===== config.mk =====
export PLATFORM = asap7
export DESIGN_NAME = mips_multicycle_ctrl
export DESIGN_NICKNAME = d
export VERILOG_FILES = /design/src/rtl/mips_ctrl_pkg.sv /design/src/rtl/mips_ctrl_outdec.sv /design/src/rtl/mips_multicycle_ctrl.sv
export SDC_FILE = /design/constraint.sdc
export NUM_CORES = 1
export LEC_CHECK = 0
export ABC_AREA = 1
export BUFFER_PORTS_ARGS = -buffer_cell BUFx3_ASAP7_75t_R
export CORE_MARGIN = 1
export CORE_UTILIZATION = 30
export CORNER = TC
export DETAILED_ROUTE_END_ITERATION = 12
export HOLD_SLACK_MARGIN = 15.0
export SYNTH_ARGS = -nofsm -noshare
export SYNTH_HDL_FRONTEND = slang
export SYNTH_SLANG_ARGS = --single-unit

===== constraint.sdc =====
# times in ps, capacitances in fF
create_clock -name clk -period 380 [get_ports clk]
set_input_delay 76 -clock clk [delete_from_list [all_inputs] [get_ports clk]]
set_output_delay 76 -clock clk [all_outputs]
set_load 0.5 [all_outputs]

===== src/rtl/mips_ctrl_pkg.sv =====
// rtl/mips_ctrl_pkg.sv - shared states, opcode/funct constants and control word for the multicycle MIPS controller
package mips_ctrl_pkg;

  typedef enum logic [3:0] {
    S_FETCH    = 4'd0,
    S_DECODE   = 4'd1,
    S_EXEC_R   = 4'd2,
    S_R_WB     = 4'd3,
    S_MEM_ADDR = 4'd4,
    S_MEM_RD   = 4'd5,
    S_LW_WB    = 4'd6,
    S_MEM_WR   = 4'd7,
    S_BRANCH   = 4'd8,
    S_EXEC_I   = 4'd9,
    S_I_WB     = 4'd10
  } state_e;

  localparam logic [5:0] OP_OTHER0 = 6'h00;
  localparam logic [5:0] OP_LW     = 6'h23;
  localparam logic [5:0] OP_SW     = 6'h2B;
  localparam logic [5:0] OP_BEQ    = 6'h04;
  localparam logic [5:0] OP_ADDI   = 6'h08;

  localparam logic [5:0] OP0_NOP = 6'h00;
  localparam logic [5:0] OP0_ADD = 6'h20;
  localparam logic [5:0] OP0_SUB = 6'h22;
  localparam logic [5:0] OP0_AND = 6'h24;
  localparam logic [5:0] OP0_OR  = 6'h25;
  localparam logic [5:0] OP0_SLT = 6'h2A;

  localparam logic [2:0] ALU_ADD = 3'd0;
  localparam logic [2:0] ALU_SUB = 3'd1;
  localparam logic [2:0] ALU_AND = 3'd2;
  localparam logic [2:0] ALU_OR  = 3'd3;
  localparam logic [2:0] ALU_SLT = 3'd4;

  localparam logic [1:0] SRCB_RT     = 2'b00;
  localparam logic [1:0] SRCB_FOUR   = 2'b01;
  localparam logic [1:0] SRCB_IMM    = 2'b10;
  localparam logic [1:0] SRCB_IMM_S2 = 2'b11;

  typedef struct packed {
    logic       pc_en;
    logic       pc_source;
    logic       ir_write;
    logic       i_or_d;
    logic       mem_read;
    logic       mem_write;
    logic       mem_to_reg;
    logic       reg_dst;
    logic       reg_write;
    logic       alu_src_a;
    logic [1:0] alu_src_b;
    logic [2:0] alu_op;
    logic       illegal;
  } ctrl_t;

endpackage


===== src/rtl/mips_ctrl_outdec.sv =====
// rtl/mips_ctrl_outdec.sv - combinational state/opcode/funct to control word decode; MC_ADDI_EN adds ADDI states
module mips_ctrl_outdec
  import mips_ctrl_pkg::*;
(
  input  logic [3:0] state_i,
  input  logic [5:0] opcode_i,
  input  logic [5:0] funct_i,
  output ctrl_t      ctrl_o
);

  always_comb begin
    ctrl_o           = '0;
    ctrl_o.alu_op    = ALU_ADD;
    ctrl_o.alu_src_b = SRCB_RT;
    case (state_i)
      S_FETCH: begin
        ctrl_o.pc_en     = 1'b1;
        ctrl_o.ir_write  = 1'b1;
        ctrl_o.mem_read  = 1'b1;
        ctrl_o.alu_src_b = SRCB_FOUR;
      end
      S_DECODE: begin
        ctrl_o.alu_src_b = SRCB_IMM_S2;
        case (opcode_i)
          OP_OTHER0, OP_LW, OP_SW, OP_BEQ: ctrl_o.illegal = 1'b0;
`ifdef MC_ADDI_EN
          OP_ADDI:                         ctrl_o.illegal = 1'b0;
`endif
          default:                         ctrl_o.illegal = 1'b1;
        endcase
      end
      S_EXEC_R: begin
        ctrl_o.alu_src_a = 1'b1;
        case (funct_i)
          OP0_NOP, OP0_ADD: ctrl_o.alu_op  = ALU_ADD;
          OP0_SUB:          ctrl_o.alu_op  = ALU_SUB;
          OP0_AND:          ctrl_o.alu_op  = ALU_AND;
          OP0_OR:           ctrl_o.alu_op  = ALU_OR;
          OP0_SLT:          ctrl_o.alu_op  = ALU_SLT;
          default:          ctrl_o.illegal = 1'b1;
        endcase
      end
      // IR is not rewritten until the next fetch, so funct still identifies a nop here
      S_R_WB: begin
        ctrl_o.reg_dst   = 1'b1;
        ctrl_o.reg_write = (funct_i != OP0_NOP);
      end
      S_MEM_ADDR: begin
        ctrl_o.alu_src_a = 1'b1;
        ctrl_o.alu_src_b = SRCB_IMM;
      end
      S_MEM_RD: begin
        ctrl_o.i_or_d   = 1'b1;
        ctrl_o.mem_read = 1'b1;
      end
      S_LW_WB: begin
        ctrl_o.mem_to_reg = 1'b1;
        ctrl_o.reg_write  = 1'b1;
      end
      S_MEM_WR: begin
        ctrl_o.i_or_d    = 1'b1;
        ctrl_o.mem_write = 1'b1;
      end
      S_BRANCH: begin
        ctrl_o.alu_src_a = 1'b1;
        ctrl_o.alu_op    = ALU_SUB;
        ctrl_o.pc_source = 1'b1;
        ctrl_o.pc_en     = 1'b1;
      end
`ifdef MC_ADDI_EN
      S_EXEC_I: begin
        ctrl_o.alu_src_a = 1'b1;
        ctrl_o.alu_src_b = SRCB_IMM;
      end
      S_I_WB: begin
        ctrl_o.reg_write = 1'b1;
      end
`endif
      default: ctrl_o.illegal = 1'b0;
    endcase
  end

endmodule


===== src/rtl/mips_multicycle_ctrl.sv =====
// rtl/mips_multicycle_ctrl.sv - multicycle MIPS control FSM and retired counter; MC_ADDI_EN enables ADDI
module mips_multicycle_ctrl
  import mips_ctrl_pkg::*;
#(
  parameter int CNT_WIDTH = 32
) (
  input  logic                 clk,
  input  logic                 reset,
  input  logic [5:0]           opcode,
  input  logic [5:0]           funct,
  input  logic                 zero,
  input  logic                 mem_ready,
  output logic                 pc_en,
  output logic                 pc_source,
  output logic                 ir_write,
  output logic                 i_or_d,
  output logic                 mem_read,
  output logic                 mem_write,
  output logic                 mem_to_reg,
  output logic                 reg_dst,
  output logic                 reg_write,
  output logic                 alu_src_a,
  output logic [1:0]           alu_src_b,
  output logic [2:0]           alu_op,
  output logic                 illegal,
  output logic [CNT_WIDTH-1:0] retired,
  output logic [3:0]           state
);

  state_e               state_q, state_d;
  logic [CNT_WIDTH-1:0] retired_q, retired_d;
  logic                 retire;
  logic                 run;
  ctrl_t                cw;

  mips_ctrl_outdec u_outdec (
    .state_i  (state_q),
    .opcode_i (opcode),
    .funct_i  (funct),
    .ctrl_o   (cw)
  );

  always_ff @(posedge clk) begin
    if (reset) begin
      state_q   <= S_FETCH;
      retired_q <= '0;
    end else begin
      state_q   <= state_d;
      retired_q <= retired_d;
    end
  end

  always_comb begin
    state_d = S_FETCH;
    retire  = 1'b0;
    case (state_q)
      S_FETCH: state_d = mem_ready ? S_DECODE : S_FETCH;
      S_DECODE: begin
        case (opcode)
          OP_OTHER0:    state_d = S_EXEC_R;
          OP_LW, OP_SW: state_d = S_MEM_ADDR;
          OP_BEQ:       state_d = S_BRANCH;
`ifdef MC_ADDI_EN
          OP_ADDI:      state_d = S_EXEC_I;
`endif
          default:      state_d = S_FETCH;
        endcase
      end
      S_EXEC_R:   state_d = cw.illegal ? S_FETCH : S_R_WB;
      S_R_WB:     retire  = 1'b1;
      S_MEM_ADDR: state_d = (opcode == OP_SW) ? S_MEM_WR : S_MEM_RD;
      S_MEM_RD:   state_d = mem_ready ? S_LW_WB : S_MEM_RD;
      S_LW_WB:    retire  = 1'b1;
      S_MEM_WR: begin
        state_d = mem_ready ? S_FETCH : S_MEM_WR;
        retire  = mem_ready;
      end
      S_BRANCH:   retire  = 1'b1;
`ifdef MC_ADDI_EN
      S_EXEC_I:   state_d = S_I_WB;
      S_I_WB:     retire  = 1'b1;
`endif
      default:    state_d = S_FETCH;
    endcase
    retired_d = retired_q + CNT_WIDTH'(retire);
  end

  // Strobes are held off while reset is high so nothing is written during recovery
  assign run        = ~reset;
  assign pc_en      = run & cw.pc_en & ((state_q == S_FETCH) ? mem_ready : zero);
  assign ir_write   = run & cw.ir_write & mem_ready;
  assign mem_read   = run & cw.mem_read;
  assign mem_write  = run & cw.mem_write;
  assign reg_write  = run & cw.reg_write;
  assign illegal    = run & cw.illegal;
  assign pc_source  = cw.pc_source;
  assign i_or_d     = cw.i_or_d;
  assign mem_to_reg = cw.mem_to_reg;
  assign reg_dst    = cw.reg_dst;
  assign alu_src_a  = cw.alu_src_a;
  assign alu_src_b  = cw.alu_src_b;
  assign alu_op     = cw.alu_op;
  assign retired    = retired_q;
  assign state      = state_q;

endmodule


* Word level (Yosys, flattened, before mapping)
Cells that the tools add are included.
Storage, ports and cells: bits in registers 36, input port bits 16
Operators by class: add/subtract/negate cells 1, eq/ne operators 16, muxes and demuxes 25, bitwise gates (word level) 9, reduce and logical (&&, ||, !) cells 12
Operators with widths (count):
- $eq A6 B6 Y1 const B | 7
- $add A32 B1 Y32 | 1
- $pmux W4 S6 | 1
- $eq A4 B3 Y1 const B | 4
- $mux W1 | 13
- $logic_not A6 Y1 | 2
- $pmux W3 S4 | 1
- $pmux W4 S3 | 1
- $and A1 B1 Y1 | 8
- $eq A4 B2 Y1 const B | 2
- $reduce_or A2 Y1 | 4
- $eq A6 B3 Y1 const B | 1
- $mux W2 | 3
- $pmux W1 S2 | 3
- $pmux W2 S3 | 1
- $pmux W3 S2 | 1
- $reduce_bool A6 Y1 | 1
- $reduce_or A3 Y1 | 2
- $reduce_or A6 Y1 | 1
- $eq A4 B1 Y1 const B | 1
- $eq A4 B4 Y1 const B | 1
- $logic_not A4 Y1 | 1
- $reduce_or A4 Y1 | 1
- $mux W3 | 1
- $not A1 Y1 | 1

* Longest topological paths before layout
Gate-level depths: netlist of the first run.
word-level depth 6, mapped depth 10

* Hierarchy
From an unflattened synthesis of the first run, not the netlist that was laid out.
Second synthesis, totals: cells, all modules 373, area total of the unflattened synthesis 40.445 µm²
Modules (own cells, without submodules):
- mips_multicycle_ctrl | times used 1, cells each 314, area each 34.875 µm², seq. area each 10.498 µm²
- mips_ctrl_outdec | times used 1, cells each 59, area each 5.570 µm², seq. area each 0.000 µm²

* Least setup slack after synthesis of the first run
Ideal clock, no wire load.
kind reg-to-reg, start reg state_q[0] (netlist: state[0]), end reg retired_q[11] (netlist: retired[11]), arrival time 298.5 ps, required time 360.7 ps, path slack 62.2 ps, stages on the path, launching flop included 10, buffers on the path 0, clock period less this slack 317.8 ps, cell sequence DFFHQNx1 > NAND2x2 > INVx1 > NAND2x1 > OAI21x1 > OAI21x1 > NOR2x2 > NAND2x2 > OR2x2 > AND3x4
On the way: word-level cells in the longest chain between the ends 4
RTL lines:
- start: declaration | line mips_multicycle_ctrl.sv:30 | state_e state_q, state_d;
- start signal: assignment | line mips_multicycle_ctrl.sv:48 | state_q <= state_d;
- $eq A4 B2 Y1, or another cell as far along | line mips_multicycle_ctrl.sv:56 | case (state_q)
- $reduce_or A3 Y1 (no line)
- $pmux W1 S2 * | line mips_multicycle_ctrl.sv:56
- $add A32 B1 Y32 * | line mips_multicycle_ctrl.sv:85 | retired_d = retired_q + CNT_WIDTH'(retire);
- end signal: assignment | line mips_multicycle_ctrl.sv:49 | retired_q <= retired_d;
- end: declaration | line mips_multicycle_ctrl.sv:31 | logic [CNT_WIDTH-1:0] retired_q, retired_d;
Mark *: on every way between the ends. The rest lies on a longest branch, timed or not. A chain may end at the register's enable or synchronous reset.

* Worst setup path in the final report of the first run
start reg state_q[3] (netlist: state[3]), end out illegal
On the way: word-level cells in the longest chain between the ends 3
RTL lines:
- $eq A4 B2 Y1 or $eq A4 B1 Y1 (tied branches) | line mips_ctrl_outdec.sv:15 | case (state_i)
- $pmux W1 S2 * | line mips_ctrl_outdec.sv:15
- $and A1 B1 Y1 * | line mips_multicycle_ctrl.sv:95 | assign illegal = run & cw.illegal;
- end: declaration | line mips_multicycle_ctrl.sv:25 | output logic illegal,
Marked as above.

==> impl_metrics.ini, run 1 <==
[worst_setup_path]
worstPathRequired_ps = 304
endpoint = illegal
crit_start = state[3]
cp_num_buf_inv = 3
cp.arrival_ps = 291
setup.worst_path.start_class = flip-flop
crit_slowest_cell = DFFHQNx2
r2r_start = state[3]
ff2ff_path_depth = 10
crit_type = flip-flop to output port
rr_endpoint = retired[11]
cp-end-kind = output port
path_cells = NAND2x2 > INVx1 > AND2x2 > INVx1 > NOR2x1 > NAND3x1 > AOI21x1 > BUFx3
cp_common_cell = INVx1
path_depth = 8
cp_max_fo = 6
cpLargestDelayFamily = simple AND/OR/NAND/NOR gates
rrSetupSlack_ps = 40
max_stage_delay_ps = 69

[power_and_ir_drop]
power.density_nw_per_um2 = 4550
p_sw_mw = 0.0557
seqPwrFrac_pct = 52.7
clockPowerShare_pct = 33.3
switching_share_pct = 25.7
power_mw = 0.216
internal_power_mw = 0.161
power_leakage_nw = 46.4
comb_power_share_pct = 14.0
peakVddDrop_v = 0.00216

[routing]
drc = 0
routed_wl_um = 895
ant_nets = 0
avgRoutedWirePerCell_um = 1.82
drtIter0Drc = 36
vias = 3097
via_per_inst = 6.28
drtPass1Iterations = 2

[yosys]
yosysMostFrequentCell = INVx1
synthCells = 338
synth_ff_type = DFFHQNx1
post-synth-top-area-cell = DFFHQNx1
ys_seq_area_share_pct = 27.2
ys_types = 32
synthSimpleGateAreaFrac_pct = 44.3
avgSynthCellArea_um2 = 0.114
synth_common_cells = INVx1, NOR2x1, DFFHQNx1
yosysTopAreaCellShare_pct = 27.2
synth_comb_area_leader = simple AND/OR/NAND/NOR gates
synth_xor_area_share_pct = 3.37
ys_async_sr_fraction_pct = 0
ys_warn_count = 1
ys_seq_elements = 36
syn_area_um2 = 38.5
synth_compound_area_share_pct = 15.9
synthAdderAreaFrac_pct = 0
synth.top_cells.by_area = DFFHQNx1, NOR2x1, NAND3x1
synth_nets = 354

[global_routing]
grt_pass1_wl_um = 1420
grtUsageTotal_pct = 6.16
grt_pass1_vias = 2969
grt_max_degree = 27
grt-ovfl-total = 0

[floorplan]
top_level_ports = 68
rows = 41
start_util_pct = 30.8
fp.dieW_um = 13.3
die_h_um = 13.3
coreArea_um2 = 125
die-area_um2 = 178

[clock_network]
cts_buffers = 5
cts_sinks = 36
cts_root_buf = BUFx4
h-tree-depth = 2
cts_tree = done
clk_path_buf_depth = 2
clkLatencyLatePin_ps = 56
cts.clk_slew.worst_paths_ps = 22
ctsHoldBuffers = 0

[timing]
fmax_ghz = 2.72
fin_crit_ps = 367
rsz0062_at_grt = false
skew_ps = 4.03
maxSlewViolCount = 0
worstMarginPinSlew_ps = 112
finalHoldViolCount = 0
fin_tns_setup_ps = 0
slew_headroom_pct = 65.0
post-route-period-util_pct = 96.6
setup_violations = 0

[cells_and_area]
layout.nets = 426
areaGrowthSynthToFinish_pct = 23.3
antennaDiodeCount = 0
drive_gt1_share_pct = 33.8
fill_cells = 658

[place]
place_congestion = 0.554
dp_hpwl_um = 739
io_buffer_count = 67

[run]
maxCapViolations = 0

[min_path]
worstHoldPathCells = 2
hp-class = input port to flip-flop

[status]
status = finished clean
sequential cells by signal (all words and copies together), names as in the netlist:
register and count:
retired 32, state 4
cells by family after synthesis:
family	count (synthesis)
and+or+nand+nor	167
buffers and inverters	71
AOI/OAI and AO/OA	56
DFF	36
xor gates and xnor gates	8
worst min-delay path by stage:
stage                      from           to  slack [ps]
floorplan           retired[12]  retired[12]          56
global placement    retired[12]  retired[12]          58
detailed placement  retired[12]  retired[12]          58
CTS                   opcode[2]     state[3]          31
global route          opcode[2]     state[3]          31
finish                opcode[2]     state[3]          32
power groups by stage:
stage | registers, mW | logic (mW) | clock network (mW)
floorplan | 0.118 | 0.0196 | 0
global placement | 0.119 | 0.0287 | 0
detailed placement | 0.119 | 0.0288 | 0
CTS | 0.114 | 0.0304 | 0.0731
global route | 0.114 | 0.0319 | 0.0764
finish | 0.114 | 0.0303 | 0.0720
routing by layer:
metal | global-route usage [%] | vias up | share of wire [%] | wire length (µm)
M1 | - | 1240 | - | -
M7 | 0 | - | 0 | 0
M5 | 1.18 | 0 | 1.6 | 14
M4 | 2.77 | 28 | 9.5 | 85
M6 | 0 | 0 | 0 | 0
M3 | 12.5 | 150 | 48 | 429
M2 | 13.5 | 1679 | 41 | 365
per-stage QoR:
step                      area (µm²)  worst slack (ps)  hold slack (ps)  cells  utilization [%]
after floorplan                 38.5              62.2             55.5    338                -
after detailed placement        46.3              40.3             57.5    481             37.1
after CTS                       47.5              12.8             31.2    493             38.0
after global routing            47.5             0.195             30.9    493             38.0
after global placement          46.3              47.3             57.6    481             37.1
final                           47.5              13.0             31.9    493             38.0
timing repair:
action	in CTS	in global routing
gates resized for setup	5	0
setup buffers	4	0
endpoints found under the setup margin	2	0
worst register-to-register path, delay by kind of cell (launching register included):
kind / cells / stage delay (ps)
AO/OA/AOI/OAI: 2 / 57
buffers and inverters: 2 / 42
flip-flops: 1 / 69
AND/OR/NAND/NOR: 6 / 162
cell type report:
cell class,instances,area (µm²),area share (%)
multi-input cells,231,24.6,51.7
flip-flops and latches,36,10.6,22.2
repair buffers,72,6.30,13.3
inverters,64,2.96,6.23
well taps,82,2.39,5.03
clock buffers,8,0.773,1.63
cell usage in the layout, fill, tap and decap left out, drive strengths merged:
cell and n:
AND2 18, AND3 30, AND4 9, AND5 1, AO21 11, AO22 1, AOI21 22, BUF 80
DFFHQN 36, INV 64, NAND2 20, NAND3 17, NOR2 52, NOR3 1, OA21 8, OA211 2
OAI21 12, OR2 1, OR3 11, OR4 5, OR5 2, XOR2 8
Note: power is estimated with default switching activity, not from simulation.
==> run 2, diff against run 1 <==
--- a/config.mk
+++ b/config.mk
@@ -12,6 +12,7 @@
 export CORNER = TC
 export DETAILED_ROUTE_END_ITERATION = 12
 export HOLD_SLACK_MARGIN = 15.0
+export PLACE_DENSITY_LB_ADDON = 0.12
 export SYNTH_ARGS = -nofsm -noshare
 export SYNTH_HDL_FRONTEND = slang
 export SYNTH_SLANG_ARGS = --single-unit
==> run 2 against run 1 <==
Critical path depth fell by 1. Clock skew up 0.58 ps. Non-clock buffer count down 1. Combinational power shrank 1%. Worst setup slack gained 1.3 ps.
==> impl_metrics.ini, run 2 (synthesis results as in run 1) <==
[timing]
fin_hold_ws_ps = 32.8
post-route-period-util_pct = 96.2
maxSlewViolCount = 0
slew_headroom_pct = 61.9
fin_crit_ps = 366
postLayoutSetupSlackWorst_ps = 14.3
fmax_ghz = 2.73
skew_ps = 4.61
setup_violations = 0
finalHoldViolCount = 0
worstMarginPinSlew_ps = 122
fin_tns_setup_ps = 0
rsz0062_at_grt = false

[min_path]
hp-class = input port to flip-flop
min_from = opcode[2]

[worst_setup_path]
crit_type = flip-flop to output port
worstPathRequired_ps = 304
cp_max_fo = 5
cp-end-kind = output port
crit_start = state[1]
path_cells = INVx4 > NOR2x1 > AND2x2 > INVx1 > OR3x1 > AOI21x1 > BUFx3
setup.worst_path.start_class = flip-flop
r2r_start = state[0]
crit_slowest_cell = DFFHQNx2
max_stage_delay_ps = 81
cp.arrival_ps = 290

[cells_and_area]
utilization_pct = 38.1
multi_input_area_um2 = 24.6
areaGrowthSynthToFinish_pct = 23.5
drive_gt1_share_pct = 33.7
fill_cells = 668
largest_reg_flops = 32
layout_commonest_cell = BUFx3
layout.nets = 425
fin_cells = 492
fin_area_um2 = 47.6
mostFrequentLayoutCells = BUFx3, INVx1, NOR2x1
antennaDiodeCount = 0
register_area_um2 = 10.6

[floorplan]
rows = 41
die_h_um = 13.3
top_level_ports = 68
fp.dieW_um = 13.3
start_util_pct = 30.8
die-area_um2 = 178
coreArea_um2 = 125

[place]
dp_hpwl_um = 771
dp_cells = 481
io_buffer_count = 67
place_congestion = 0.523
dpl_worst_slack_ps = 38.7
dpl_cell_area_um2 = 46.3

[power_and_ir_drop]
peakVddDrop_v = 0.00255
power_mw = 0.222
comb_power_share_pct = 13.5
switching_share_pct = 25.8
seqPwrFrac_pct = 51.2
clockPowerShare_pct = 35.3
power.density_nw_per_um2 = 4680
power_leakage_nw = 46.5
p_sw_mw = 0.0575
internal_power_mw = 0.165

[routing]
drtIter0Drc = 63
routed_wl_um = 929
ant_nets = 0
drtPass1Iterations = 4
vias = 2989
drt-m2-wl_um = 399
via_per_inst = 6.08
route.m3.wl_um = 425
wl_m4_um = 75
drc = 0
avgRoutedWirePerCell_um = 1.89

[global_routing]
grt-ovfl-total = 0
grt_pass1_wl_um = 1460
grt_max_degree = 29
grtUsageTotal_pct = 6.53
grt_pass1_vias = 2864

[clock_network]
h-tree-depth = 2
cts_buffers = 5
cts.clk_slew.worst_paths_ps = 22
cts_sinks = 36
cts_root_buf = BUFx4
clk_path_buf_depth = 2
cts_tree = done
clkLatencyLatePin_ps = 57

[run]
maxCapViolations = 0

[status]
status = finished clean
[run 2: cell type report]
class                      instances  area share, %
tap                               82           5.02
multi-input combinational        231           51.7
clock buffer                       7           1.65
inverter                          64           6.22
timing repair buffer              71           13.1
sequential                        36           22.2
clock inverter                     1          0.153
[run 2: final timing paths]
kind,end,slack [ps],cells after the start
min reg2reg,retired[12],58,1
min,state[3],33,2
max,illegal,14,7
max reg2reg,retired[11],44,10
[run 2: power groups by stage]
stage | registers, mW | logic [mW] | clock network (mW)
after floorplan | 0.118 | 0.0196 | 0
after global placement | 0.119 | 0.0291 | 0
after detailed placement | 0.119 | 0.0290 | 0
after CTS | 0.114 | 0.0301 | 0.0803
after global routing | 0.114 | 0.0318 | 0.0838
final | 0.114 | 0.0299 | 0.0786
[run 2: what timing repair did]
item                       4_1_cts  5_1_grt
pin swaps                        0        0
setup endpoints to repair        2        1
hold buffers                     0        0
resized for setup                5        1
setup buffers                    3        0
[run 2: critical path: cells and delay by family (launching register included)]
kind                   cells  cell delay (ps)
AND/OR/NAND/NOR            3               87
buffers and inverters      3               49
flip-flops                 1               81
AO/OA/AOI/OAI              1               15
[run 2: per-layer routing]
metal  track usage, %  part of all wire [%]  vias up
M7                  0                     0        -
M6                  0                     0        0
M5               1.81                   3.0        0
M4               2.60                   8.1       29
M3               12.6                    46      143
M2               15.0                    43     1580
M1                  -                     -     1237
==> run 3, diff against run 2 <==
--- a/config.mk
+++ b/config.mk
@@ -5,7 +5,6 @@
 export SDC_FILE = /design/constraint.sdc
 export NUM_CORES = 1
 export LEC_CHECK = 0
-export ABC_AREA = 1
 export BUFFER_PORTS_ARGS = -buffer_cell BUFx3_ASAP7_75t_R
 export CORE_MARGIN = 1
 export CORE_UTILIZATION = 30
==> run 3 against run 2 <==
Total power down 13%. Area after synthesis down 15%. Highest routed layer unchanged. Non-clock buffer count up 3. Clock-buffer cell count unchanged. Critical endpoint is now alu_op[2]. Sequential power about the same. Final cell count down 16%. Critical path depth down 1. Flip-flop and latch count unchanged. Clock skew up 0.18 ps. Register-to-register slack better by 7 ps. Worst setup slack better by 0.33 ps.
==> impl_metrics.ini, run 3 <==
[yosys]
synth_nets = 289
ys_async_sr_fraction_pct = 0
synth_xor_area_share_pct = 6.56
ys_warn_count = 1
synthSimpleGateAreaFrac_pct = 36.7
synth_common_cells = INVx1, DFFHQNx1, AND3x1
synthAdderAreaFrac_pct = 0
yosysTopAreaCellShare_pct = 32.1
ys_seq_elements = 36
synth_ff_type = DFFHQNx1
yosysMostFrequentCell = INVx1
post-synth-top-area-cell = DFFHQNx1
synthCells = 273
syn_area_um2 = 32.7
avgSynthCellArea_um2 = 0.120
synth.top_cells.by_area = DFFHQNx1, AND3x1, INVx1
synth_comb_area_leader = simple AND/OR/NAND/NOR gates
ys_types = 32
synth_compound_area_share_pct = 13.5
ys_seq_area_share_pct = 32.1

[global_routing]
grtUsageTotal_pct = 5.54
grt_max_degree = 31
grt_pass1_wl_um = 1110
grt_pass1_vias = 2400
grt-ovfl-total = 0

[routing]
avgRoutedWirePerCell_um = 1.65
drc = 0
drtIter0Drc = 46
ant_nets = 0
via_per_inst = 5.92
vias = 2457
routed_wl_um = 686
drtPass1Iterations = 4

[min_path]
worstHoldPathCells = 2
hp-class = input port to flip-flop

[worst_setup_path]
cp-end-kind = output port
ff2ff_path_depth = 6
cp_max_fo = 6
worstPathRequired_ps = 304
crit_type = flip-flop to output port
cp.arrival_ps = 289
setup.worst_path.start_class = flip-flop
rrSetupSlack_ps = 52

[cells_and_area]
mostFrequentLayoutCells = BUFx3, INVx1, DFFHQNx1
fin_cells = 415
fill_cells = 549
drive_gt1_share_pct = 39.8
layout_commonest_cell = BUFx3
fin_area_um2 = 40.6
areaGrowthSynthToFinish_pct = 24.2
largest_reg_flops = 32
antennaDiodeCount = 0
layout.nets = 355
utilization_pct = 38.1

[clock_network]
cts_tree = done
cts_root_buf = BUFx2
ctsHoldBuffers = 0
cts_sinks = 36
cts.clk_slew.worst_paths_ps = 34
h-tree-depth = 2
clkLatencyLatePin_ps = 52
cts_buffers = 5
clk_path_buf_depth = 2

[run]
maxCapViolations = 0

[timing]
fin_tns_setup_ps = 0
worstMarginPinSlew_ps = 80.7
skew_ps = 4.79
rsz0062_at_grt = false
setup_violations = 0
slew_headroom_pct = 74.8
post-route-period-util_pct = 96.2
fmax_ghz = 2.74
finalHoldViolCount = 0
maxSlewViolCount = 0
fin_crit_ps = 365

[floorplan]
die-area_um2 = 155
start_util_pct = 30.7
die_h_um = 12.4
rows = 38
top_level_ports = 68
fp.dieW_um = 12.4
coreArea_um2 = 106

[power_and_ir_drop]
power.density_nw_per_um2 = 4790
power_leakage_nw = 43.0
peakVddDrop_v = 0.00172

[place]
io_buffer_count = 67
dp_hpwl_um = 533
place_congestion = 0.539
dp_cells = 407
dpl_cell_area_um2 = 39.8

[status]
status = finished clean
-- run 3: changes by cell type after synthesis, moves of 5 or more --
cell | previous run | this run
XNOR2x2 | 0 | 9
NAND2x1 | 16 | 8
OR4x1 | 5 | 15
NOR2x1 | 44 | 9
XOR2x2 | 7 | 0
OR2x2 | 1 | 10
NOR2x2 | 8 | 0
OR5x1 | 2 | 7
AOI21x1 | 22 | 3
NAND3x1 | 17 | 1
OR3x1 | 11 | 20
INVx1 | 59 | 42
-- run 3: layer usage --
metal  wire length, µm  vias to the layer above  GRT usage (%)
M5                  22                        0           1.85
M3                 300                      111           9.77
M1                   -                     1056              -
M4                  77                       25           3.32
M6                   0                        0              0
M7                   0                        -              0
M2                 286                     1265           12.4
-- run 3: critical path, cell delays in order (launching register included) --
cell and delay (ps):
DFFHQNx2 81, INVx4 16, AND2x2 24, AND3x2 35, AND3x1 30, AND4x1 32, BUFx3 17
-- run 3: logic make-up after synthesis --
kind of cell           after synthesis
AO/OA/AOI/OAI                       38
flip-flops                          36
AND/OR/NAND/NOR                    125
buffers and inverters               61
XOR/XNOR                            13
-- run 3: what timing repair did --
action                     CTS  global route
setup endpoints to repair    0             2
hold endpoints to repair     0             0
gates resized for setup      0             2
setup buffers                0             1
-- run 3: stage by stage --
stage	hold WS (ps)	worst slack (ps)	power (mW)
finish	34.7	14.6	0.194
global route	29.1	2.14	0.201
CTS	31.4	3.23	0.196
detailed placement	63.5	48.8	0.136
global placement	63.5	50.7	0.136
floorplan	59.4	88.5	0.127
-- run 3: layout make-up --
type	instances	area [µm²]	area share, %
sequential	36	10.5	25.9
tap	76	2.22	5.46
inverter	46	2.13	5.25
timing repair buffer	74	6.53	16.1
clock buffer	7	0.642	1.58
multi-input combinational	176	18.5	45.7
-- run 3: path summary, 6_finish.rpt --
path                                   from     endpoint
worst max-delay path               state[1]    alu_op[2]
worst min-delay path                  reset  retired[17]
worst max register to register     state[3]   retired[5]
worst min register to register  retired[25]  retired[25]
-- run 3: power breakdown --
group          internal [mW]  switching (mW)  total, mW
Combinational        0.00967         0.00891     0.0186
Clock                 0.0270          0.0362     0.0632
Sequential             0.112        0.000846      0.112
